===== config.mk =====
export PLATFORM = ihp-sg13g2
export DESIGN_NAME = slave_xspi_ctrl_flat
export DESIGN_NICKNAME = d
export VERILOG_FILES = /design/src/rtl/slave_xspi_ctrl_if.sv /design/src/rtl/slave_xspi_ctrl.sv /design/src/flat_wrapper.sv
export SDC_FILE = /design/constraint.sdc
export NUM_CORES = 1
export LEC_CHECK = 0
export BUFFER_PORTS_ARGS = -buffer_cell sg13g2_buf_2
export CAP_MARGIN = 40
export CELL_PAD_IN_SITES_DETAIL_PLACEMENT = 0
export CELL_PAD_IN_SITES_GLOBAL_PLACEMENT = 1
export CORE_MARGIN = 24
export CORE_UTILIZATION = 41
export CTS_CLUSTER_SIZE = 5
export DETAILED_ROUTE_END_ITERATION = 7
export PLACE_DENSITY_LB_ADDON = 0.2
export SLEW_MARGIN = 25
export SYNTH_ARGS = -nofsm -noshare
export SYNTH_HDL_FRONTEND = slang
export SYNTH_SLANG_ARGS = --single-unit

===== constraint.sdc =====
create_clock -name clk -period 1.3 [get_ports clk]
set_input_delay 0.065 -clock clk [delete_from_list [all_inputs] [get_ports clk]]
set_output_delay 0.065 -clock clk [all_outputs]
set_load 0.01 [all_outputs]

===== src/rtl/slave_xspi_ctrl_if.sv =====
// PHY-side and word-memory signals of the xSPI slave controller.
// The slave modport is the controller; the master modport is the PHY/memory side.
interface slave_xspi_ctrl_if;
    logic        cs_in;
    logic [1:0]  mode_sel;
    logic [15:0] phy_out;
    logic        rd_en;
    logic        sdr_en;
    logic        ddr_1_en;
    logic        ddr_2_en;
    logic [15:0] io_in;
    logic        ds_in;
    logic [31:0] mem_addr;
    logic [15:0] mem_wdata;
    logic        mem_we;
    logic        mem_re;
    logic [15:0] mem_rdata;
    logic        busy;
    logic        cmd_err;

    modport slave (
        input  cs_in, mode_sel, phy_out, mem_rdata,
        output rd_en, sdr_en, ddr_1_en, ddr_2_en, io_in, ds_in,
        output mem_addr, mem_wdata, mem_we, mem_re, busy, cmd_err
    );

    modport master (
        output cs_in, mode_sel, phy_out, mem_rdata,
        input  rd_en, sdr_en, ddr_1_en, ddr_2_en, io_in, ds_in,
        input  mem_addr, mem_wdata, mem_we, mem_re, busy, cmd_err
    );
endinterface


===== src/rtl/slave_xspi_ctrl.sv =====
// xSPI slave command/address/data sequencer bridging an SDR/DDR PHY to a word memory.
// Reads prefetch two clocks ahead of the PHY so memory latency is hidden.
module slave_xspi_ctrl #(
    parameter logic [7:0]  RD_OP     = 8'h0B,
    parameter logic [7:0]  WR_OP     = 8'h12,
    parameter int unsigned DUMMY_CYC = 8
) (
    input logic              clk,
    input logic              reset,
    slave_xspi_ctrl_if.slave bus
);
    typedef enum logic [2:0] {
        StIdle, StCmd, StAddr, StDummy, StWdata, StRdata, StIgnore
    } state_t;

    localparam logic [4:0] RE0_CNT  = 5'(DUMMY_CYC - 3);
    localparam logic [4:0] RE1_CNT  = 5'(DUMMY_CYC - 2);
    localparam logic [4:0] LAST_CNT = 5'(DUMMY_CYC - 1);

    state_t      r_state;
    logic [1:0]  r_mode;
    logic [4:0]  r_cnt;
    logic [30:0] r_sh;
    logic [31:0] r_addr;
    logic [15:0] r_buf;
    logic [15:0] r_wdata;
    logic        r_is_rd;
    logic        r_cs_q;
    logic        r_mem_re;
    logic        r_mem_we;
    logic        r_rd_pend;
    logic        r_last;
    logic        r_cmd_err;

    logic        w_ddr;
    logic        w_bit;
    logic [7:0]  w_op;
    logic        w_cmd_ok;
    logic        w_active;
    logic        w_rdata;
    logic        w_sdr_bit;

    assign w_ddr    = (r_mode != 2'b00);
    assign w_bit    = bus.phy_out[0];
    assign w_op     = w_ddr ? bus.phy_out[15:8] : {r_sh[6:0], w_bit};
    assign w_cmd_ok = ((w_op == RD_OP) || (w_op == WR_OP)) &&
                      (!w_ddr || (bus.phy_out[7:0] == ~bus.phy_out[15:8]));

    always_ff @(posedge clk or negedge reset) begin
        if (!reset) begin
            r_state   <= StIdle;
            r_mode    <= 2'b00;
            r_cnt     <= '0;
            r_sh      <= '0;
            r_addr    <= '0;
            r_buf     <= '0;
            r_wdata   <= '0;
            r_is_rd   <= 1'b0;
            r_cs_q    <= 1'b0;
            r_mem_re  <= 1'b0;
            r_mem_we  <= 1'b0;
            r_rd_pend <= 1'b0;
            r_last    <= 1'b0;
            r_cmd_err <= 1'b0;
        end else begin
            r_cs_q    <= bus.cs_in;
            r_cmd_err <= 1'b0;
            r_mem_re  <= 1'b0;
            r_mem_we  <= 1'b0;
            r_rd_pend <= r_mem_re;
            // Keeps the final SDR bit of a word alive while the next word loads.
            r_last    <= r_buf[0];
            if (r_rd_pend) r_buf <= bus.mem_rdata;
            if (r_mem_re || r_mem_we) r_addr <= r_addr + 32'd1;

            if (bus.cs_in) begin
                r_state <= StIdle;
            end else begin
                unique case (r_state)
                    StIdle: begin
                        // Only a fresh falling edge of cs_in starts a transaction.
                        if (r_cs_q) begin
                            r_mode  <= (bus.mode_sel == 2'b11) ? 2'b00 : bus.mode_sel;
                            r_cnt   <= '0;
                            r_state <= StCmd;
                        end
                    end
                    StCmd: begin
                        r_sh <= {r_sh[29:0], w_bit};
                        if (w_ddr || (r_cnt == 5'd7)) begin
                            r_cnt <= '0;
                            if (w_cmd_ok) begin
                                r_is_rd <= (w_op == RD_OP);
                                r_state <= StAddr;
                            end else begin
                                r_cmd_err <= 1'b1;
                                r_state   <= StIgnore;
                            end
                        end else begin
                            r_cnt <= r_cnt + 5'd1;
                        end
                    end
                    StAddr: begin
                        if (w_ddr) begin
                            r_sh[15:0] <= bus.phy_out;
                            if (r_cnt != 5'd0) r_addr <= {r_sh[15:0], bus.phy_out};
                        end else begin
                            r_sh <= {r_sh[29:0], w_bit};
                            if (r_cnt == 5'd31) r_addr <= {r_sh, w_bit};
                        end
                        if ((w_ddr && r_cnt != 5'd0) || r_cnt == 5'd31) begin
                            r_cnt   <= '0;
                            r_state <= r_is_rd ? StDummy : StWdata;
                        end else begin
                            r_cnt <= r_cnt + 5'd1;
                        end
                    end
                    StDummy: begin
                        r_cnt <= r_cnt + 5'd1;
                        if (r_cnt == RE0_CNT) r_mem_re <= 1'b1;
                        if (r_cnt == RE1_CNT && w_ddr) r_mem_re <= 1'b1;
                        if (r_cnt == LAST_CNT) begin
                            r_cnt    <= '0;
                            r_mem_re <= w_ddr;
                            r_state  <= StRdata;
                        end
                    end
                    StRdata: begin
                        if (w_ddr) begin
                            r_mem_re <= 1'b1;
                        end else begin
                            r_cnt    <= (r_cnt[3:0] == 4'd15) ? 5'd0 : r_cnt + 5'd1;
                            r_mem_re <= (r_cnt == 5'd12);
                        end
                    end
                    StWdata: begin
                        if (w_ddr) begin
                            r_wdata  <= bus.phy_out;
                            r_mem_we <= 1'b1;
                        end else begin
                            r_sh <= {r_sh[29:0], w_bit};
                            if (r_cnt == 5'd15) begin
                                r_wdata  <= {r_sh[14:0], w_bit};
                                r_mem_we <= 1'b1;
                                r_cnt    <= '0;
                            end else begin
                                r_cnt <= r_cnt + 5'd1;
                            end
                        end
                    end
                    StIgnore: ;
                    default: r_state <= StIdle;
                endcase
            end
        end
    end

    assign w_active  = (r_state != StIdle) && (r_state != StIgnore);
    assign w_rdata   = (r_state == StRdata);
    assign w_sdr_bit = (r_cnt[3:0] == 4'd15) ? r_last : r_buf[~r_cnt[3:0]];

    assign bus.sdr_en    = w_active && (r_mode == 2'b00);
    assign bus.ddr_1_en  = w_active && (r_mode == 2'b01);
    assign bus.ddr_2_en  = w_active && (r_mode == 2'b10);
    assign bus.rd_en     = w_rdata;
    assign bus.ds_in     = w_rdata && w_ddr;
    assign bus.io_in     = !w_rdata ? 16'h0000 : (w_ddr ? r_buf : {14'b0, w_sdr_bit, 1'b0});
    assign bus.mem_addr  = r_addr;
    assign bus.mem_wdata = r_wdata;
    assign bus.mem_we    = r_mem_we;
    assign bus.mem_re    = r_mem_re;
    assign bus.busy      = (r_state != StIdle);
    assign bus.cmd_err   = r_cmd_err;
endmodule


===== src/flat_wrapper.sv =====
// flat-port wrapper written by rule: the top's interface ports become plain ports
module slave_xspi_ctrl_flat 
#(
    parameter logic [7:0]  RD_OP     = 8'h0B,
    parameter logic [7:0]  WR_OP     = 8'h12,
    parameter int unsigned DUMMY_CYC = 8
)
  (clk, reset, bus_cs_in, bus_mode_sel, bus_phy_out, bus_mem_rdata, bus_rd_en, bus_sdr_en, bus_ddr_1_en, bus_ddr_2_en, bus_io_in, bus_ds_in, bus_mem_addr, bus_mem_wdata, bus_mem_we, bus_mem_re, bus_busy, bus_cmd_err);
  slave_xspi_ctrl_if bus_i ();
  input logic clk;
  input logic reset;
  input wire logic [$bits(bus_i.cs_in)-1:0] bus_cs_in;
  input wire logic [$bits(bus_i.mode_sel)-1:0] bus_mode_sel;
  input wire logic [$bits(bus_i.phy_out)-1:0] bus_phy_out;
  input wire logic [$bits(bus_i.mem_rdata)-1:0] bus_mem_rdata;
  output wire logic [$bits(bus_i.rd_en)-1:0] bus_rd_en;
  output wire logic [$bits(bus_i.sdr_en)-1:0] bus_sdr_en;
  output wire logic [$bits(bus_i.ddr_1_en)-1:0] bus_ddr_1_en;
  output wire logic [$bits(bus_i.ddr_2_en)-1:0] bus_ddr_2_en;
  output wire logic [$bits(bus_i.io_in)-1:0] bus_io_in;
  output wire logic [$bits(bus_i.ds_in)-1:0] bus_ds_in;
  output wire logic [$bits(bus_i.mem_addr)-1:0] bus_mem_addr;
  output wire logic [$bits(bus_i.mem_wdata)-1:0] bus_mem_wdata;
  output wire logic [$bits(bus_i.mem_we)-1:0] bus_mem_we;
  output wire logic [$bits(bus_i.mem_re)-1:0] bus_mem_re;
  output wire logic [$bits(bus_i.busy)-1:0] bus_busy;
  output wire logic [$bits(bus_i.cmd_err)-1:0] bus_cmd_err;
  assign bus_i.cs_in = bus_cs_in;
  assign bus_i.mode_sel = bus_mode_sel;
  assign bus_i.phy_out = bus_phy_out;
  assign bus_i.mem_rdata = bus_mem_rdata;
  assign bus_rd_en = bus_i.rd_en;
  assign bus_sdr_en = bus_i.sdr_en;
  assign bus_ddr_1_en = bus_i.ddr_1_en;
  assign bus_ddr_2_en = bus_i.ddr_2_en;
  assign bus_io_in = bus_i.io_in;
  assign bus_ds_in = bus_i.ds_in;
  assign bus_mem_addr = bus_i.mem_addr;
  assign bus_mem_wdata = bus_i.mem_wdata;
  assign bus_mem_we = bus_i.mem_we;
  assign bus_mem_re = bus_i.mem_re;
  assign bus_busy = bus_i.busy;
  assign bus_cmd_err = bus_i.cmd_err;
  slave_xspi_ctrl #(.RD_OP(RD_OP), .WR_OP(WR_OP), .DUMMY_CYC(DUMMY_CYC)) u_core (.clk(clk), .reset(reset), .bus(bus_i));
endmodule

===== ihp-sg13g2_excerpts/config.mk =====
# Some lines of ihp-sg13g2/config.mk
# A value set with ?= is a default, which the design's own settings replace.
export DONT_USE_CELLS += \
sg13g2_lgcp_1 \
sg13g2_sighold \
sg13g2_slgcp_1 \
sg13g2_dfrbp_2
export CORE_MARGIN ?= 17.5
export PLACE_DENSITY ?= 0.65
export MIN_ROUTING_LAYER    ?= Metal2
export MAX_ROUTING_LAYER    ?= Metal5

===== ihp-sg13g2_excerpts/tech.lef =====
# Some lines of ihp-sg13g2/lef/sg13g2_tech.lef
LAYER Metal2
  TYPE ROUTING ;
  DIRECTION VERTICAL ;
  PITCH 0.48 ;
  WIDTH 0.20 ;
END Metal2
LAYER Metal3
  TYPE ROUTING ;
  DIRECTION HORIZONTAL ;
  PITCH 0.42 ;
  WIDTH 0.20 ;
END Metal3
LAYER Metal4
  TYPE ROUTING ;
  DIRECTION VERTICAL ;
  PITCH 0.48 ;
  WIDTH 0.20 ;
END Metal4
LAYER Metal5
  TYPE ROUTING ;
  DIRECTION HORIZONTAL ;
  PITCH 0.42 ;
  WIDTH 0.20 ;
END Metal5
# Some lines of ihp-sg13g2/lef/sg13g2_stdcell.lef
SITE CoreSite
  CLASS CORE ;
  SIZE 0.48 BY 3.78 ;
END CoreSite

===== ihp-sg13g2_excerpts/setRC.tcl =====
# Some lines of ihp-sg13g2/setRC.tcl
# kohm/um and pF/um, for estimates until the routed wires are extracted.
set_layer_rc -layer Metal2 -resistance 2.53519E-03 -capacitance 1.69121E-04
set_layer_rc -layer Metal3 -resistance 1.54329E-03 -capacitance 1.82832E-04
set_layer_rc -layer Metal4 -resistance 6.31424E-04 -capacitance 1.66454E-04
set_layer_rc -layer Metal5 -resistance 6.84051E-04 -capacitance 8.57431E-05
set_wire_rc -signal -resistance 2.07259E-03 -capacitance 1.73072E-04
set_wire_rc -clock -resistance 2.48603E-03 -capacitance 1.44812E-04

===== ihp-sg13g2_excerpts/cells.lib =====
/* Excerpt of the cell library that the flow read, with its values unchanged. It holds, for a
   selection of cell families, the type with the most total area after synthesis (run 1). Some cells
   of the worst setup path after synthesis (run 1) are included. Delay tables are given for some
   arcs of that path, cut to the rows and columns near its slews and loads. Where several tables fit
   an arc's edges, the slowest sets its delay; tables that set no delay on this path are left out.
   Other cells, attributes and tables are omitted. */
/* ihp-sg13g2/lib/sg13g2_stdcell_typ_1p20V_25C.lib */
library (sg13g2_stdcell_typ_1p20V_25C) {
  delay_model : table_lookup;
  capacitive_load_unit (1,pf);
  leakage_power_unit : "1pW";
  time_unit : "1ns";
  voltage_unit : "1V";
  nom_temperature : 25;
  nom_voltage : 1.2;
  operating_conditions (sg13g2_stdcell_typ_1p20V_25C) {
    process : 1;
    temperature : 25;
    voltage : 1.2;
  }
  lu_table_template (TIMING_DELAY_7x7ds1) {
    variable_1 : input_net_transition;
    variable_2 : total_output_net_capacitance;
  }
  cell (sg13g2_a21oi_1) {
    area : 9.072;
    cell_leakage_power : 114.477;
    pin (Y) {
      direction : "output";
      function : "!((A1*A2)+B1)";
    }
    pin (A1) {
      direction : "input";
      capacitance : 0.00301392;
    }
    pin (A2) {
      direction : "input";
      capacitance : 0.00304949;
    }
    pin (B1) {
      direction : "input";
      capacitance : 0.00287829;
    }
  }
  cell (sg13g2_and4_1) {
    area : 14.5152;
    pin (X) {
      direction : "output";
      function : "(A*B*C*D)";
      timing () {
        related_pin : "B";
        timing_sense : positive_unate;
        timing_type : combinational;
        cell_rise (TIMING_DELAY_7x7ds1) {
          index_1 ("0.174, 0.3294, 0.6408");
          index_2 ("0.001, 0.0234");
          values ( \
            "0.18056, 0.26552", \
            "0.217087, 0.304998", \
            "0.270831, 0.3647" \
          );
        }
      }
    }
    pin (A) {
      direction : "input";
      capacitance : 0.00236977;
    }
    pin (B) {
      direction : "input";
      capacitance : 0.00249579;
    }
    pin (C) {
      direction : "input";
      capacitance : 0.00249119;
    }
    pin (D) {
      direction : "input";
      capacitance : 0.00249915;
    }
  }
  cell (sg13g2_buf_8) {
    area : 23.5872;
    pin (X) {
      direction : "output";
      function : "A";
      timing () {
        related_pin : "A";
        timing_sense : positive_unate;
        timing_type : combinational;
        cell_rise (TIMING_DELAY_7x7ds1) {
          index_1 ("0.0186, 0.0966");
          index_2 ("0.001, 0.1872, 0.312");
          values ( \
            "0.0558704, 0.128711, 0.172578", \
            "0.0936785, 0.167695, 0.211413" \
          );
        }
      }
    }
    pin (A) {
      direction : "input";
      capacitance : 0.00856578;
    }
  }
  cell (sg13g2_dfrbpq_1) {
    area : 48.9888;
    cell_leakage_power : 510.516;
    pin (Q) {
      direction : "output";
      function : "IQ";
      timing () {
        related_pin : "CLK";
        timing_sense : non_unate;
        timing_type : rising_edge;
        cell_rise (TIMING_DELAY_7x7ds1) {
          index_1 ("0.0186, 0.0966, 0.174");
          index_2 ("0.0234, 0.039");
          values ( \
            "0.221556, 0.264872", \
            "0.259702, 0.303134", \
            "0.28525, 0.328671" \
          );
        }
      }
    }
    pin (CLK) {
      direction : "input";
      capacitance : 0.00276968;
    }
    pin (D) {
      direction : "input";
      capacitance : 0.00141962;
    }
    pin (RESET_B) {
      direction : "input";
      capacitance : 0.00508666;
    }
    ff (IQ,IQN) {
      clear : "RESET_B'";
      clocked_on : "CLK";
      next_state : "D";
    }
  }
  cell (sg13g2_mux2_1) {
    area : 18.144;
    cell_leakage_power : 246.339;
    pin (X) {
      direction : "output";
      function : "(!S*A0)+(S*A1)";
    }
    pin (A0) {
      direction : "input";
      capacitance : 0.00278055;
    }
    pin (A1) {
      direction : "input";
      capacitance : 0.00288461;
    }
    pin (S) {
      direction : "input";
      capacitance : 0.00505031;
    }
  }
  cell (sg13g2_nor4_2) {
    area : 21.7728;
    pin (Y) {
      direction : "output";
      function : "!(A+B+C+D)";
      timing () {
        related_pin : "D";
        timing_sense : negative_unate;
        timing_type : combinational;
        cell_rise (TIMING_DELAY_7x7ds1) {
          index_1 ("0.0186, 0.0966, 0.174, 0.3294");
          index_2 ("0.001, 0.0468, 0.078");
          values ( \
            "0.0622659, 0.339914, 0.524625", \
            "0.0865372, 0.365531, 0.550956", \
            "0.10441, 0.392836, 0.578081", \
            "0.129409, 0.45039, 0.636735" \
          );
        }
      }
    }
    pin (A) {
      direction : "input";
      capacitance : 0.00575888;
    }
    pin (B) {
      direction : "input";
      capacitance : 0.00571716;
    }
    pin (C) {
      direction : "input";
      capacitance : 0.00567206;
    }
    pin (D) {
      direction : "input";
      capacitance : 0.00553397;
    }
  }
  cell (sg13g2_o21ai_1) {
    area : 9.072;
    cell_leakage_power : 126.64;
    pin (Y) {
      direction : "output";
      function : "!((A1+A2)*B1)";
      timing () {
        related_pin : "A2";
        timing_sense : negative_unate;
        timing_type : combinational;
        cell_rise (TIMING_DELAY_7x7ds1) {
          index_1 ("0.0186, 0.0966");
          index_2 ("0.001, 0.0234, 0.039");
          values ( \
            "0.0584838, 0.216364, 0.323736", \
            "0.0878974, 0.251992, 0.359716" \
          );
        }
      }
    }
    pin (A1) {
      direction : "input";
      capacitance : 0.00337155;
    }
    pin (A2) {
      direction : "input";
      capacitance : 0.0033406;
    }
    pin (B1) {
      direction : "input";
      capacitance : 0.00320963;
    }
  }
  cell (sg13g2_xor2_1) {
    area : 14.5152;
    pin (X) {
      direction : "output";
      function : "(A^B)";
      timing () {
        related_pin : "B";
        timing_sense : positive_unate;
        timing_type : combinational;
        when : "!A";
        cell_fall (TIMING_DELAY_7x7ds1) {
          index_1 ("0.0186, 0.0966, 0.174");
          index_2 ("0.001, 0.0234, 0.039");
          values ( \
            "0.0809645, 0.141876, 0.177067", \
            "0.112178, 0.174534, 0.210026", \
            "0.133433, 0.197358, 0.233275" \
          );
        }
      }
    }
    pin (A) {
      direction : "input";
      capacitance : 0.00574527;
    }
    pin (B) {
      direction : "input";
      capacitance : 0.00513561;
    }
  }
}

# ---- Word level (Yosys, flattened, before mapping)
# Cells that the tools add are included.
dict set report word_totals {
  in_bits 37
  reg_bits 112
}
dict set report classes {
  n_bitwise 3
  n_addsub 2
  n_reduce_logical 30
  eq_ne 29
  n_mux 50
  order_cmp 1
}
# op n
set op_table {}
lappend op_table {{$mux 32} 6}
lappend op_table {{$pmux 31 s3} 1}
lappend op_table {{$mux 16} 5}
lappend op_table {{$mux 5} 8}
lappend op_table {{$add 32x1->32 const B} 1}
lappend op_table {{$mux 31} 1}
lappend op_table {{$pmux 5 s6} 1}
lappend op_table {{$mux 3} 7}
lappend op_table {{$eq 5x3->1 const B} 3}
lappend op_table {{$mux 1} 15}
lappend op_table {{$mux 15} 1}
lappend op_table {{$pmux 3 s5} 1}
lappend op_table {{$ne 3x2->1 const B} 4}
lappend op_table {{$eq 5x4->1 const B} 2}
lappend op_table {{$reduce_and 5->1} 2}
lappend op_table {{$eq 3x3->1 const B} 3}
lappend op_table {{$reduce_and 3->1} 3}
lappend op_table {{$eq 8x4->1 const B} 1}
lappend op_table {{$eq 8x5->1 const B} 1}
lappend op_table {{$eq 8x8->1} 1}
lappend op_table {{$logic_and 1x1->1} 8}
lappend op_table {{$mux 8} 1}
lappend op_table {{$not 8->8} 1}
lappend op_table {{$reduce_and 4->1} 2}
lappend op_table {{25 further kinds} 36}

# ---- Depth between registers and ports, before layout
# Gate-level depths: netlist (run 1).
dict set report logic_depth {
  ltp_word 9
  ltp_mapped 9
}

# ---- Least setup slack after synthesis (run 1)
# OpenSTA, ideal clock, no wires.
dict set report synth_path {
  kind {reg-to-reg}
  start {reg u_core.r_addr[3] (netlist: u_core.bus.mem_addr[3])}
  end {reg u_core.r_addr[25] (netlist: u_core.bus.mem_addr[25])}
  setup_time_ns 0.128
  required_time_ns 1.172
  slack_ns -0.083
  arrival_ns 1.255
  synth_period_minus_slack_ns 1.383
  path_stages_with_launch 8
  cell_sequence {dfrbpq_1 nand4_1 nor4_2 and4_1 buf_8 nand4_1 xor2_1 o21ai_1}
}
dict set report synth_between {
  elab_chain_cells 6
}
# element line
set synth_rtl {}
lappend synth_rtl {{from (decl)} slave_xspi_ctrl.sv:24} ;# logic [31:0] r_addr;
lappend synth_rtl {{from (signal assigned)} slave_xspi_ctrl.sv:74} ;# if (r_mem_re || r_mem_we) r_addr <= r_addr + 32'd1;
lappend synth_rtl {{from (signal assigned)} slave_xspi_ctrl.sv:106} ;# if (r_cnt != 5'd0) r_addr <= {r_sh[15:0], bus.phy_out};
lappend synth_rtl {{from (signal assigned)} slave_xspi_ctrl.sv:109} ;# if (r_cnt == 5'd31) r_addr <= {r_sh, w_bit};
lappend synth_rtl {{$add 32x1->32 *} slave_xspi_ctrl.sv:74}
lappend synth_rtl {{$mux 32 *} slave_xspi_ctrl.sv:74}
lappend synth_rtl {{$mux 32 (on tied branches)} {slave_xspi_ctrl.sv:109, slave_xspi_ctrl.sv:106}}
lappend synth_rtl {{$mux 32} slave_xspi_ctrl.sv:104} ;# if (w_ddr) begin
lappend synth_rtl {{$mux 32} slave_xspi_ctrl.sv:79} ;# unique case (r_state)
lappend synth_rtl {{$mux 32 *} slave_xspi_ctrl.sv:76} ;# if (bus.cs_in) begin
# Mark *: on every way between the ends. The rest lies on a longest branch, timed or not.
# A chain may end at the register's enable or synchronous reset.

# ---- Worst setup path in the final report (run 1)
dict set report layout_path {
  start {reg u_core.r_cnt[0]}
  end {reg u_core.r_wdata[8] (netlist: u_core.bus.mem_wdata[8])}
}
dict set report layout_between {
  elab_chain_cells 3
}
# element line
set layout_rtl {}
lappend layout_rtl {{from (decl)} slave_xspi_ctrl.sv:22} ;# logic [4:0] r_cnt;
lappend layout_rtl {{from (signal assigned)} slave_xspi_ctrl.sv:100} ;# r_cnt <= r_cnt + 5'd1;
lappend layout_rtl {{from (signal assigned)} slave_xspi_ctrl.sv:115} ;# r_cnt <= r_cnt + 5'd1;
lappend layout_rtl {{from (signal assigned)} slave_xspi_ctrl.sv:119} ;# r_cnt <= r_cnt + 5'd1;
lappend layout_rtl {{$eq 5x4->1} slave_xspi_ctrl.sv:142} ;# if (r_cnt == 5'd15) begin
lappend layout_rtl {{$reduce_bool 2->1 (no line)} -}
lappend layout_rtl {{$reduce_and 3->1 (no line)} -}
lappend layout_rtl {{to (signal assigned)} slave_xspi_ctrl.sv:138} ;# r_wdata <= bus.phy_out;
lappend layout_rtl {{to (signal assigned)} slave_xspi_ctrl.sv:143} ;# r_wdata <= {r_sh[14:0], w_bit};
lappend layout_rtl {{to (decl)} slave_xspi_ctrl.sv:26} ;# logic [15:0] r_wdata;
# Every way passes these cells.

# ---- Cells and area after synthesis (run 1), for the excerpt's cell types
# lib_cell n area_um2
set synth_cell_usage {}
lappend synth_cell_usage {dfrbpq_1 112 5486.7}
lappend synth_cell_usage {mux2_1 62 1124.9}
lappend synth_cell_usage {o21ai_1 53 480.8}
lappend synth_cell_usage {a21oi_1 45 408.2}
lappend synth_cell_usage {xor2_1 21 304.8}
lappend synth_cell_usage {and4_1 7 101.6}
lappend synth_cell_usage {buf_8 1 23.6}
lappend synth_cell_usage {nor4_2 1 21.8}
lappend synth_cell_usage {{types not in the excerpt (22)} 330 3125.0}
lappend synth_cell_usage {total 632 11077.5}

# ---- Slew, load and delay along the worst setup path after synthesis (run 1)
# OpenSTA, ideal clock, no wires.
dict set report synth_launch {
  kind {reg-to-reg}
  launch_clk_at_ns 0.0000
}
# lib_cell arc edge_in_out input_slew_ns fanout load_cap_pF arc_delay_ns t_out_ns
set synth_path_arcs {}
lappend synth_path_arcs {dfrbpq_1 {CLK to Q} {rise to rise} 0.0000 5 0.0251 0.2173 0.2173}
lappend synth_path_arcs {nand4_1 {B to Y} {rise to fall} 0.1101 2 0.0082 0.1599 0.3772}
lappend synth_path_arcs {nor4_2 {D to Y} {fall to rise} 0.1371 8 0.0248 0.2434 0.6206}
lappend synth_path_arcs {and4_1 {B to X} {rise to rise} 0.2721 1 0.0087 0.2335 0.8541}
lappend synth_path_arcs {buf_8 {A to X} {rise to rise} 0.0649 8 0.0248 0.0877 0.9418}
lappend synth_path_arcs {nand4_1 {D to Y} {rise to fall} 0.0279 1 0.0050 0.1183 1.0602}
lappend synth_path_arcs {xor2_1 {B to X} {fall to fall} 0.1027 1 0.0032 0.1199 1.1800}
lappend synth_path_arcs {o21ai_1 {A2 to Y} {fall to rise} 0.0544 1 0.0014 0.0749 1.2550}
dict set report synth_capture {
  arrival_ns 1.2550
  required_time_ns 1.1724
  slack_ns -0.0826
}

==> summary.txt, run 1 <==
deepest clock path buffer count = 2
synth warn = 1
Comb pwr share = 31.6%
Final Util = 55.8%
antenna violations before repair = 0
first-pass GRT wire length = 39800 um
startpoint types = flip-flop
Area Growth Syn to Fin = 31.1%
post-synthesis sequential area ratio = 49.5%
Clock power frac = 19.7%
CTS H-tree depth = 4
clk slew on worst S/H paths = 0.03 ns
# Taps = 0
WP data required = 1.48 ns
Slew Limit Headroom = 90.4%
vias per cell = 6.05
cell breakdown of the critical path = buf_1 > nand4_1 > buf_2 > o21ai_1 > nand4_1 > buf_2 > buf_8 > mux2_1
grt total ovfl = 0
Final Cycle Share = 102%
Flop pwr share = 48.6%
Die ar. = 45100 um^2
dpl hpwl = 20600 um
Data arrival, critical path = 1.50 ns
max-fanout violation count = 1
Worst Hold Class = in2reg
Synth Cell Area = 11100 um^2
Initial Util = 42.5%
drt first pass iters = 4
CP Class = reg2reg
Final Skew = 0.00540 ns
Int Pwr = 11000 uW
Final setup viols = 5
Rows = 42
Cell Pwr Density = 1040 nW/um^2
TNS Setup = -0.0934 ns
Worst Tran Pin Value = 0.241 ns
DR WL/cell = 29.3 um
failing checks = fanout limit, setup timing
Yosys reg bits = 112
placer congestion estimate = 0.527
Sw Pwr = 4060 uW
RSZ-0062 raised after global routing = yes
Setup Slack @ Placement = -0.0235 ns
crit path max-delay cell type = dfrbpq_2
CTS tree = built
antenna cell count = 0
DRT iter0 DRCs = 287
Max stage delay on crit path = 0.21 ns
Layout Nets = 927
CTS Buf Count = 17
clk root buf = buf_8
Core ar. = 26100 um^2
Residual DRC = 0
Avg Cell Area, Syn = 17.5 um^2
Routed WL = 26500 um
status = complete, but fails checks
cell count after synthesis = 632
LEAKAGE = 0.830 uW
number of global-route vias before repair = 5563
Syn Nets = 669
min cycle time layout = 1.32 ns
CP max FO = 8
# fillers = 1383
Reg area = 5500 um^2
total chip power = 15100 uW
Post-DP Area = 12900 um^2
Setup crit end kind = flip-flop
DR vias = 5467
Fin. Hold Viols = 0
ratio of cells with drive above 1 in the final layout = 23.5%
Max Slew Vio Count = 0
design area = 14500 um^2
die width = 212 um
DRT antenna net count = 0
# Max-Cap Violations = 0
slack of the critical path = -0.0206 ns
Die Span Y = 212 um
CTS sink cnt = 112
IR drop worst, VDD = 0.00996 V
Tot GR Track Use = 7.77%
Distinct cells, synth = 30
multi-input logic area = 5250 um^2
Net Sw Frac = 27.0%
I/O pins = 110
largest net degree at the start of global routing = 17
IO buf count = 109
Max Clk Rate = 0.757 GHz
Clock Latency Late Sink = 0.30 ns
-- sequential cells by signal, summed over array words and instances (netlist names), 2 cells and up --
signal                flops
u_core.bus.mem_wdata     16
u_core.r_buf             16
u_core.r_mode             2
u_core.r_cnt              5
u_core.bus.mem_addr      32
u_core.r_state            3
u_core.r_sh              31
-- cells by family after synthesis --
family	share of synthesized area, %
buffers and inverters	4.34
flip-flops	49.5
AO/OA/AOI/OAI	12.0
XOR/XNOR	5.24
multiplexers	11.9
AND/OR/NAND/NOR	17.0
-- final timing paths --
kind	start	end	slack (ns)	cells past startpoint
worst max-delay path	u_core.r_cnt[0]	u_core.bus.mem_wdata[8]	-0.02	8
min in group asynchronous	reset	u_core.r_buf[10]	0.12	2
worst min-delay path	bus_phy_out[6]	u_core.r_sh[6]	0.02	3
max in group asynchronous	reset	u_core.r_sh[5]	0.79	3
worst max register to register	u_core.r_cnt[0]	u_core.bus.mem_wdata[8]	-0.02	8
worst min register to register	u_core.r_buf[0]	u_core.r_last	0.22	0
-- power groups by stage --
stage | Clock [uW] | Sequential, uW | Combinational, uW
4_1_cts | 3030 | 7320 | 4650
5_1_grt | 3150 | 7470 | 5260
2_1_floorplan | 0 | 7290 | 2580
6_report | 2970 | 7320 | 4760
3_3_place_gp | 0 | 7310 | 4450
3_5_place_dp | 0 | 7350 | 4500
-- metrics by stage --
stage / hold slack [ns] / std cells
3_5_place_dp: 0.206 / 827
4_1_cts: 0.00563 / 886
6_report: 0.0235 / 903
5_1_grt: 0.0273 / 903
3_3_place_gp: 0.211 / 827
2_1_floorplan: 0.0972 / 632
-- cells in the final DEF, fill, tap and decap left out, types with 9 or more instances in the layout --
master	count
buf_2	132
buf_1	125
dfrbpq_1	104
mux2_1	62
o21ai_1	53
nor2_1	39
a21oi_1	39
or2_1	33
a22oi_1	32
nand2_1	24
dlygate4sd3_1	22
xor2_1	21
and2_1	19
xnor2_1	19
buf_16	17
inv_1	16
nor2b_1	16
buf_8	14
nand3_1	12
nand2b_1	10
nor3_1	9
buf_4	9
-- worst max-delay path, delay by kind of cell (launching register included) --
family,cells,cell delay (ns)
AOI/OAI and AO/OA,1,0.09
and+or+nand+nor,2,0.32
muxes,1,0.13
buffers and inverters,4,0.46
DFF,1,0.21
-- cell type report --
cell class	count	share of cell area (%)
flip-flops and latches	112	37.9
multi-input cells	456	36.1
repair buffers	287	19.5
clock buffers	32	5.91
inverters	16	0.599
-- repair_timing --
item,4_1_cts,5_1_grt
hold endpoints to repair,21,0
gates cloned,0,0
endpoints found under the setup margin,39,97
setup buffers,5,19
hold buffers,22,0
pin swaps,3,12
gates resized for setup,20,40
-- cells in the mapped netlist, drive strengths merged --
library cell  instances  area (um^2)
xor2                 21          305
a22oi                32          347
nand2b               10         90.7
xnor2                19          276
nor2b                17          154
inv                  16         87.1
o21ai                53          481
or2                  34          308
nor4                  6         76.2
nor3                 16          145
nand2                31          225
and2                 20          181
mux2                 62         1120
nand3b                2         25.4
or3                   3         38.1
buf                  48          394
a21o                  6         76.2
dfrbpq              112         5490
nand3                12          109
a21oi                46          423
and3                  2         25.4
nand4                 7         76.2
mux4                  5          191
nor2                 45          330
and4                  7          102
-- layer usage --
| layer | vias up | track usage, % | share of wire, % | wire length (um) |
|---|---|---|---|---|
| Metal1 | 2826 | - | - | - |
| Metal2 | 2521 | 20.1 | 55 | 14500 |
| Metal3 | 120 | 11.8 | 41 | 10900 |
| Metal4 | 0 | 0.0972 | 3.9 | 1020 |
| Metal5 | - | 0 | 0 | 0 |
No activity file was read; power rests on OpenSTA's default activity.
==> run 2, diff against run 1 <==
--- a/config.mk
+++ b/config.mk
@@ -14,6 +14,7 @@
 export CTS_CLUSTER_SIZE = 5
 export DETAILED_ROUTE_END_ITERATION = 7
 export PLACE_DENSITY_LB_ADDON = 0.2
+export SETUP_SLACK_MARGIN = 0.15
 export SLEW_MARGIN = 25
 export SYNTH_ARGS = -nofsm -noshare
 export SYNTH_HDL_FRONTEND = slang
==> run 2 against run 1 <==
The flow still finishes with violations (fanout limit, setup timing). Sequential cell count unchanged. Sequential power barely moved. Highest routed layer unchanged. Utilization increased by 5.4 points. Critical path depth rose by 2. Non-clock buffer count up 56. Final area up 9.6%.
==> summary.txt, run 2 (synthesis results as in run 1) <==
status = complete, but fails checks
failing checks = fanout limit, setup timing
Final Skew = 0.00642 ns (+0.00102 ns)
CTS tree = built
Routed WL = 27800 um (+5.2%)
CP max FO = 4 (-4)
I/O pins = 110 (unchanged)
Die Span Y = 212 um (unchanged)
Core ar. = 26100 um^2 (unchanged)
slack of the critical path = -0.0293 ns (-0.00869 ns)
Slew Limit Headroom = 90.5% (about the same)
Metal2 Wirelength = 15800 um (+8.9%)
commonest non-fill, non-tap cell in the layout = buf_1
DR vias = 5714 (+4.5%)
IR drop worst, VDD = 0.0122 V (+23%)
# fillers = 1323 (-4.3%)
Max Clk Rate = 0.752 GHz (-0.65%)
Final Util = 61.1% (+5.4 points)
Metal4 wire len = 704 um (-31%)
Area Growth Syn to Fin = 43.8%
clk slew on worst S/H paths = 0.03 ns (about the same)
DR WL Metal3 = 11300 um (+3.6%)
max-fanout violation count = 1 (unchanged)
Residual DRC = 0 (unchanged)
Post-DP Area = 13000 um^2 (+1.1%)
number of global-route vias before repair = 5720 (+2.8%)
largest net degree at the start of global routing = 17 (unchanged)
Final Cycle Share = 102% (+0.67 points)
Initial Util = 42.5% (unchanged)
Clock Latency Late Sink = 0.30 ns (about the same)
vias per cell = 5.96 (-1.6%)
design area = 15900 um^2 (+9.6%)
fin cells = 959 (+6.2%)
CP Class = reg2reg
grt total ovfl = 0 (unchanged)
first-pass GRT wire length = 41200 um (+3.5%)
drt first pass iters = 4 (unchanged)
CTS sink cnt = 112 (unchanged)
# Max-Cap Violations = 0 (unchanged)
TNS Setup = -0.206 ns (-0.113 ns)
Worst Tran Pin Value = 0.239 ns (-0.00183 ns)
CTS Buf Count = 17 (unchanged)
Cells after DPL = 835 (+0.97%)
Layout Nets = 983 (+6.0%)
min cycle time layout = 1.33 ns (+0.00869 ns)
Setup crit end kind = flip-flop
number of flip-flops in the largest register = 32 (unchanged)
CTS H-tree depth = 4 (unchanged)
DRT iter0 DRCs = 308 (+7.3%)
DRT antenna net count = 0 (unchanged)
Data arrival, critical path = 1.50 ns (about the same)
Setup Slack @ Placement = -0.117 ns (-0.0935 ns)
Final setup viols = 21 (+16)
ratio of cells with drive above 1 in the final layout = 30.2% (+6.8 points)
LEAKAGE = 0.772 uW (-7.1%)
die width = 212 um (unchanged)
Rows = 42 (unchanged)
Worst Hold Class = in2reg
startpoint types = flip-flop
DR WL/cell = 29.0 um (-0.99%)
RSZ-0062 raised after global routing = yes
clk root buf = buf_8
commonest non-fill, non-tap cells in the layout = buf_1 (150), buf_2 (131), dfrbpq_1 (101)
Die ar. = 45100 um^2 (unchanged)
# Taps = 0 (unchanged)
IO buf count = 109 (unchanged)
Cell Pwr Density = 1010 nW/um^2 (-2.3%)
placer congestion estimate = 0.525 (-0.47%)
antenna violations before repair = 0 (unchanged)
Tot GR Track Use = 8.04% (+0.28 points)
deepest clock path buffer count = 2 (unchanged)
Fin. Hold Viols = 0 (unchanged)
dpl hpwl = 21100 um (+2.5%)
WP data required = 1.47 ns (about the same)
Max Slew Vio Count = 0 (unchanged)
antenna cell count = 0 (unchanged)
top routing layer used = Metal4
-- run 2: cell count changes in the layout (fill, tap and decap cells not counted), sizes merged --
cell | previous run | this run
buf | 297 | 353
-- run 2: metrics by stage --
step           total power (uW)  hold WS, ns
2_1_floorplan              9950       0.0972
3_3_place_gp              11900        0.211
3_5_place_dp              12000        0.223
4_1_cts                   15600      0.00480
5_1_grt                   16900       0.0280
6_report                  16100       0.0353
-- run 2: path summary, 6_finish.rpt --
check	cells after the start	slack, ns	endpoint	start
worst max-delay path	10	-0.03	u_core.bus.mem_addr[11]	u_core.bus.mem_addr[3]
worst min-delay path	3	0.04	u_core.r_sh[7]	bus_phy_out[7]
worst max register to register	10	-0.03	u_core.bus.mem_addr[11]	u_core.bus.mem_addr[3]
worst min register to register	0	0.23	u_core.r_last	u_core.r_buf[0]
max in group asynchronous	4	0.45	u_core.bus.mem_wdata[5]	reset
min in group asynchronous	2	0.36	u_core.r_buf[7]	reset
-- run 2: metal layers --
layer | global-route usage [%] | vias up
Metal2 | 21.2 | 2649
Metal3 | 12.0 | 113
Metal1 | - | 2952
Metal4 | 0.0680 | 0
Metal5 | 0 | -
-- run 2: layout make-up --
class                   instances  area, um^2  area share (%)
clock buffers                  32         858            5.39
inverters                      16        94.3           0.592
multi-input cells             456        5440            34.2
flip-flops and latches        112        5510            34.6
repair buffers                343        4020            25.3
-- run 2: what timing repair did --
item / CTS / global route
resized for setup: 84 / 82
hold buffers: 22 / 0
hold endpoints to repair: 21 / 0
setup endpoints to repair: 108 / 111
pin swaps: 27 / 36
setup buffers: 37 / 33
-- run 2: worst max-delay path, stage by stage, from the launching register on --
cell	delay [ns]
dfrbpq_2	0.18
nand4_1	0.11
buf_2	0.11
nor4_2	0.11
buf_2	0.13
and3_2	0.16
buf_1	0.08
buf_2	0.08
nand2_2	0.05
xor2_1	0.10
o21ai_1	0.09
-- run 2: power breakdown --
part / internal, uW / switching, uW
clock network: 1970 / 1000
registers: 6570 / 765
logic: 3170 / 2640
total: 11700 / 4410
==> run 3, diff against run 2 <==
--- a/config.mk
+++ b/config.mk
@@ -5,7 +5,7 @@
 export SDC_FILE = /design/constraint.sdc
 export NUM_CORES = 1
 export LEC_CHECK = 0
-export BUFFER_PORTS_ARGS = -buffer_cell sg13g2_buf_2
+export BUFFER_PORTS_ARGS = -buffer_cell sg13g2_buf_1
 export CAP_MARGIN = 40
 export CELL_PAD_IN_SITES_DETAIL_PLACEMENT = 0
 export CELL_PAD_IN_SITES_GLOBAL_PLACEMENT = 1
==> run 3 against run 2 <==
The run still ends with fanout limit, setup timing unresolved. Non-clock buffer count grew 4. Largest cell class is now multi-input gates. Worst hold slack lost 0.015 ns. Cell count grew 0.42%. Sequential cell count is the same. First-iteration DRC count shrank 12%. Via count grew 0.82%. Routed wire length grew 1.6%.
==> summary.txt, run 3 (synthesis results as in run 1) <==
status = complete, but fails checks
failing checks = fanout limit, setup timing
multi-input logic area = 5510 um^2 (+1.3%)
DR vias = 5761 (+0.82%)
vias per cell = 5.98 (+0.40%)
Sw Pwr = 4470 uW (+1.4%)
Cell Pwr Density = 1020 nW/um^2 (+0.49%)
Die Span Y = 212 um (unchanged)
Worst Tran Pin Value = 0.380 ns (+0.141 ns)
Fin. Hold Viols = 0 (unchanged)
Net Sw Frac = 27.9% (+0.56 points)
Core ar. = 26100 um^2 (unchanged)
startpoint types = flip-flop
antenna violations before repair = 0 (unchanged)
placer congestion estimate = 0.527 (+0.46%)
commonest non-fill, non-tap cell in the layout = buf_1
Residual DRC = 0 (unchanged)
max-fanout violation count = 1 (unchanged)
CP max FO = 8 (+4)
# fillers = 1328 (+0.38%)
CTS sink cnt = 112 (unchanged)
Rows = 42 (unchanged)
clk root buf = buf_8
Max Clk Rate = 0.742 GHz (-1.3%)
Clock power frac = 18.6% (+0.2 points)
Worst Hold Class = in2reg
first-pass GRT wire length = 41800 um (+1.5%)
min cycle time layout = 1.35 ns (+0.0180 ns)
ratio of cells with drive above 1 in the final layout = 24.7% (-5.5 points)
Die ar. = 45100 um^2 (unchanged)
Setup crit end kind = flip-flop
Final Skew = 0.00396 ns (-0.00246 ns)
Slew Limit Headroom = 84.9% (-5.6 points)
Comb pwr share = 35.6% (-0.5 points)
Clock Latency Late Sink = 0.30 ns (about the same)
clk slew on worst S/H paths = 0.03 ns (about the same)
CTS Buf Count = 17 (unchanged)
Data arrival, critical path = 1.53 ns (+0.03 ns)
Final setup viols = 6 (-71%)
Area Growth Syn to Fin = 42.2%
# Taps = 0 (unchanged)
I/O pins = 110 (unchanged)
design area = 15800 um^2 (-1.1%)
antenna cell count = 0 (unchanged)
slack of the critical path = -0.0473 ns (-0.0180 ns)
CTS H-tree depth = 4 (unchanged)
commonest non-fill, non-tap cells in the layout = buf_1 (227), dfrbpq_1 (98), mux2_1 (62)
grt total ovfl = 0 (unchanged)
Routed WL = 28300 um (+1.6%)
Final Cycle Share = 104% (+1.4 points)
Int Pwr = 11600 uW (-1.4%)
dpl hpwl = 21400 um (+1.5%)
drt first pass iters = 4 (unchanged)
Max Slew Vio Count = 0 (unchanged)
Reg area = 5510 um^2 (about the same)
Tot GR Track Use = 8.11% (+0.066 points)
die width = 212 um (unchanged)
TNS Setup = -0.123 ns (+0.0828 ns)
number of flip-flops in the largest register = 32 (unchanged)
RSZ-0062 raised after global routing = yes
Post-DP Area = 12900 um^2 (-0.63%)
LEAKAGE = 0.779 uW (+0.96%)
deepest clock path buffer count = 2 (unchanged)
CTS tree = built
DRT iter0 DRCs = 271 (-12%)
IO buf count = 109 (unchanged)
IR drop worst, VDD = 0.0128 V (+4.2%)
WP data required = 1.48 ns (about the same)
total chip power = 16000 uW (-0.61%)
largest net degree at the start of global routing = 17 (unchanged)
Layout Nets = 987 (+0.41%)
Setup Slack @ Placement = -0.112 ns (+0.00522 ns)
Initial Util = 42.5% (unchanged)
DRT antenna net count = 0 (unchanged)
Flop pwr share = 45.8% (+0.3 points)
number of global-route vias before repair = 5840 (+2.1%)
# Max-Cap Violations = 0 (unchanged)
CP Class = reg2reg
DR WL/cell = 29.4 um (+1.2%)
==> run 3: changes by cell type in the layout (fill, tap and decap cells not counted), sizes merged <==
cell and delta:
dlygate4sd3 -3, buf +7
==> run 3: layout make-up <==
class | count | area share (%)
clock buffer | 32 | 5.45
inverter | 16 | 0.599
multi-input combinational | 456 | 35.0
sequential | 112 | 35.0
timing repair buffer | 347 | 24.0
==> run 3: power by group through the flow <==
stage	clock (uW)	sequential (uW)	combinational [uW]
after floorplan	0	7300	2660
after global placement	0	7300	4430
after detailed placement	0	7360	4490
after CTS	3030	7330	5060
after global routing	3150	7480	6210
final	2980	7350	5700
==> run 3: stage by stage <==
step	hold slack, ns	utilization (%)	std cells
2_1_floorplan	0.0972	-	632
3_3_place_gp	0.210	49.6	839
3_5_place_dp	0.222	49.6	839
5_1_grt	0.00834	60.4	963
4_1_cts	0.00353	56.8	927
6_report	0.0200	60.4	963
==> run 3: final timing paths <==
check	from	to	slack [ns]	depth (start not counted)
hold reg to reg	u_core.r_buf[0]	u_core.r_last	0.22	0
setup reg to reg	u_core.bus.mem_addr[3]	u_core.bus.mem_addr[25]	-0.05	7
setup / recovery	u_core.bus.mem_addr[3]	u_core.bus.mem_addr[25]	-0.05	7
hold / removal	bus_phy_out[0]	u_core.r_sh[0]	0.02	2
min in group asynchronous	reset	u_core.r_is_rd	0.27	1
max in group asynchronous	reset	u_core.r_cnt[1]	0.74	3
==> run 3: repair_timing <==
action	4_1_cts	5_1_grt
pin swaps	31	49
gates resized for setup	93	108
setup buffers	37	36
hold buffers	19	0
hold endpoints to repair	18	0
setup endpoints to repair	111	111
==> run 3: worst max-delay path, cell delays in order (launching register included) <==
cell and delay (ns):
dfrbpq_2 0.18, nand4_1 0.18, nor4_2 0.17, and4_2 0.24, buf_8 0.10, nand4_1 0.13, xor2_1 0.14, o21ai_1 0.08
==> run 3: layer usage <==
layer / up-vias / wire length, um / track usage (%) / share of wire (%)
Metal2: 2673 / 16000 / 21.5 / 57
Metal5: - / 0 / 0 / 0
Metal4: 0 / 842 / 0.0292 / 3.0
Metal1: 2958 / - / - / -
Metal3: 130 / 11400 / 12.0 / 40
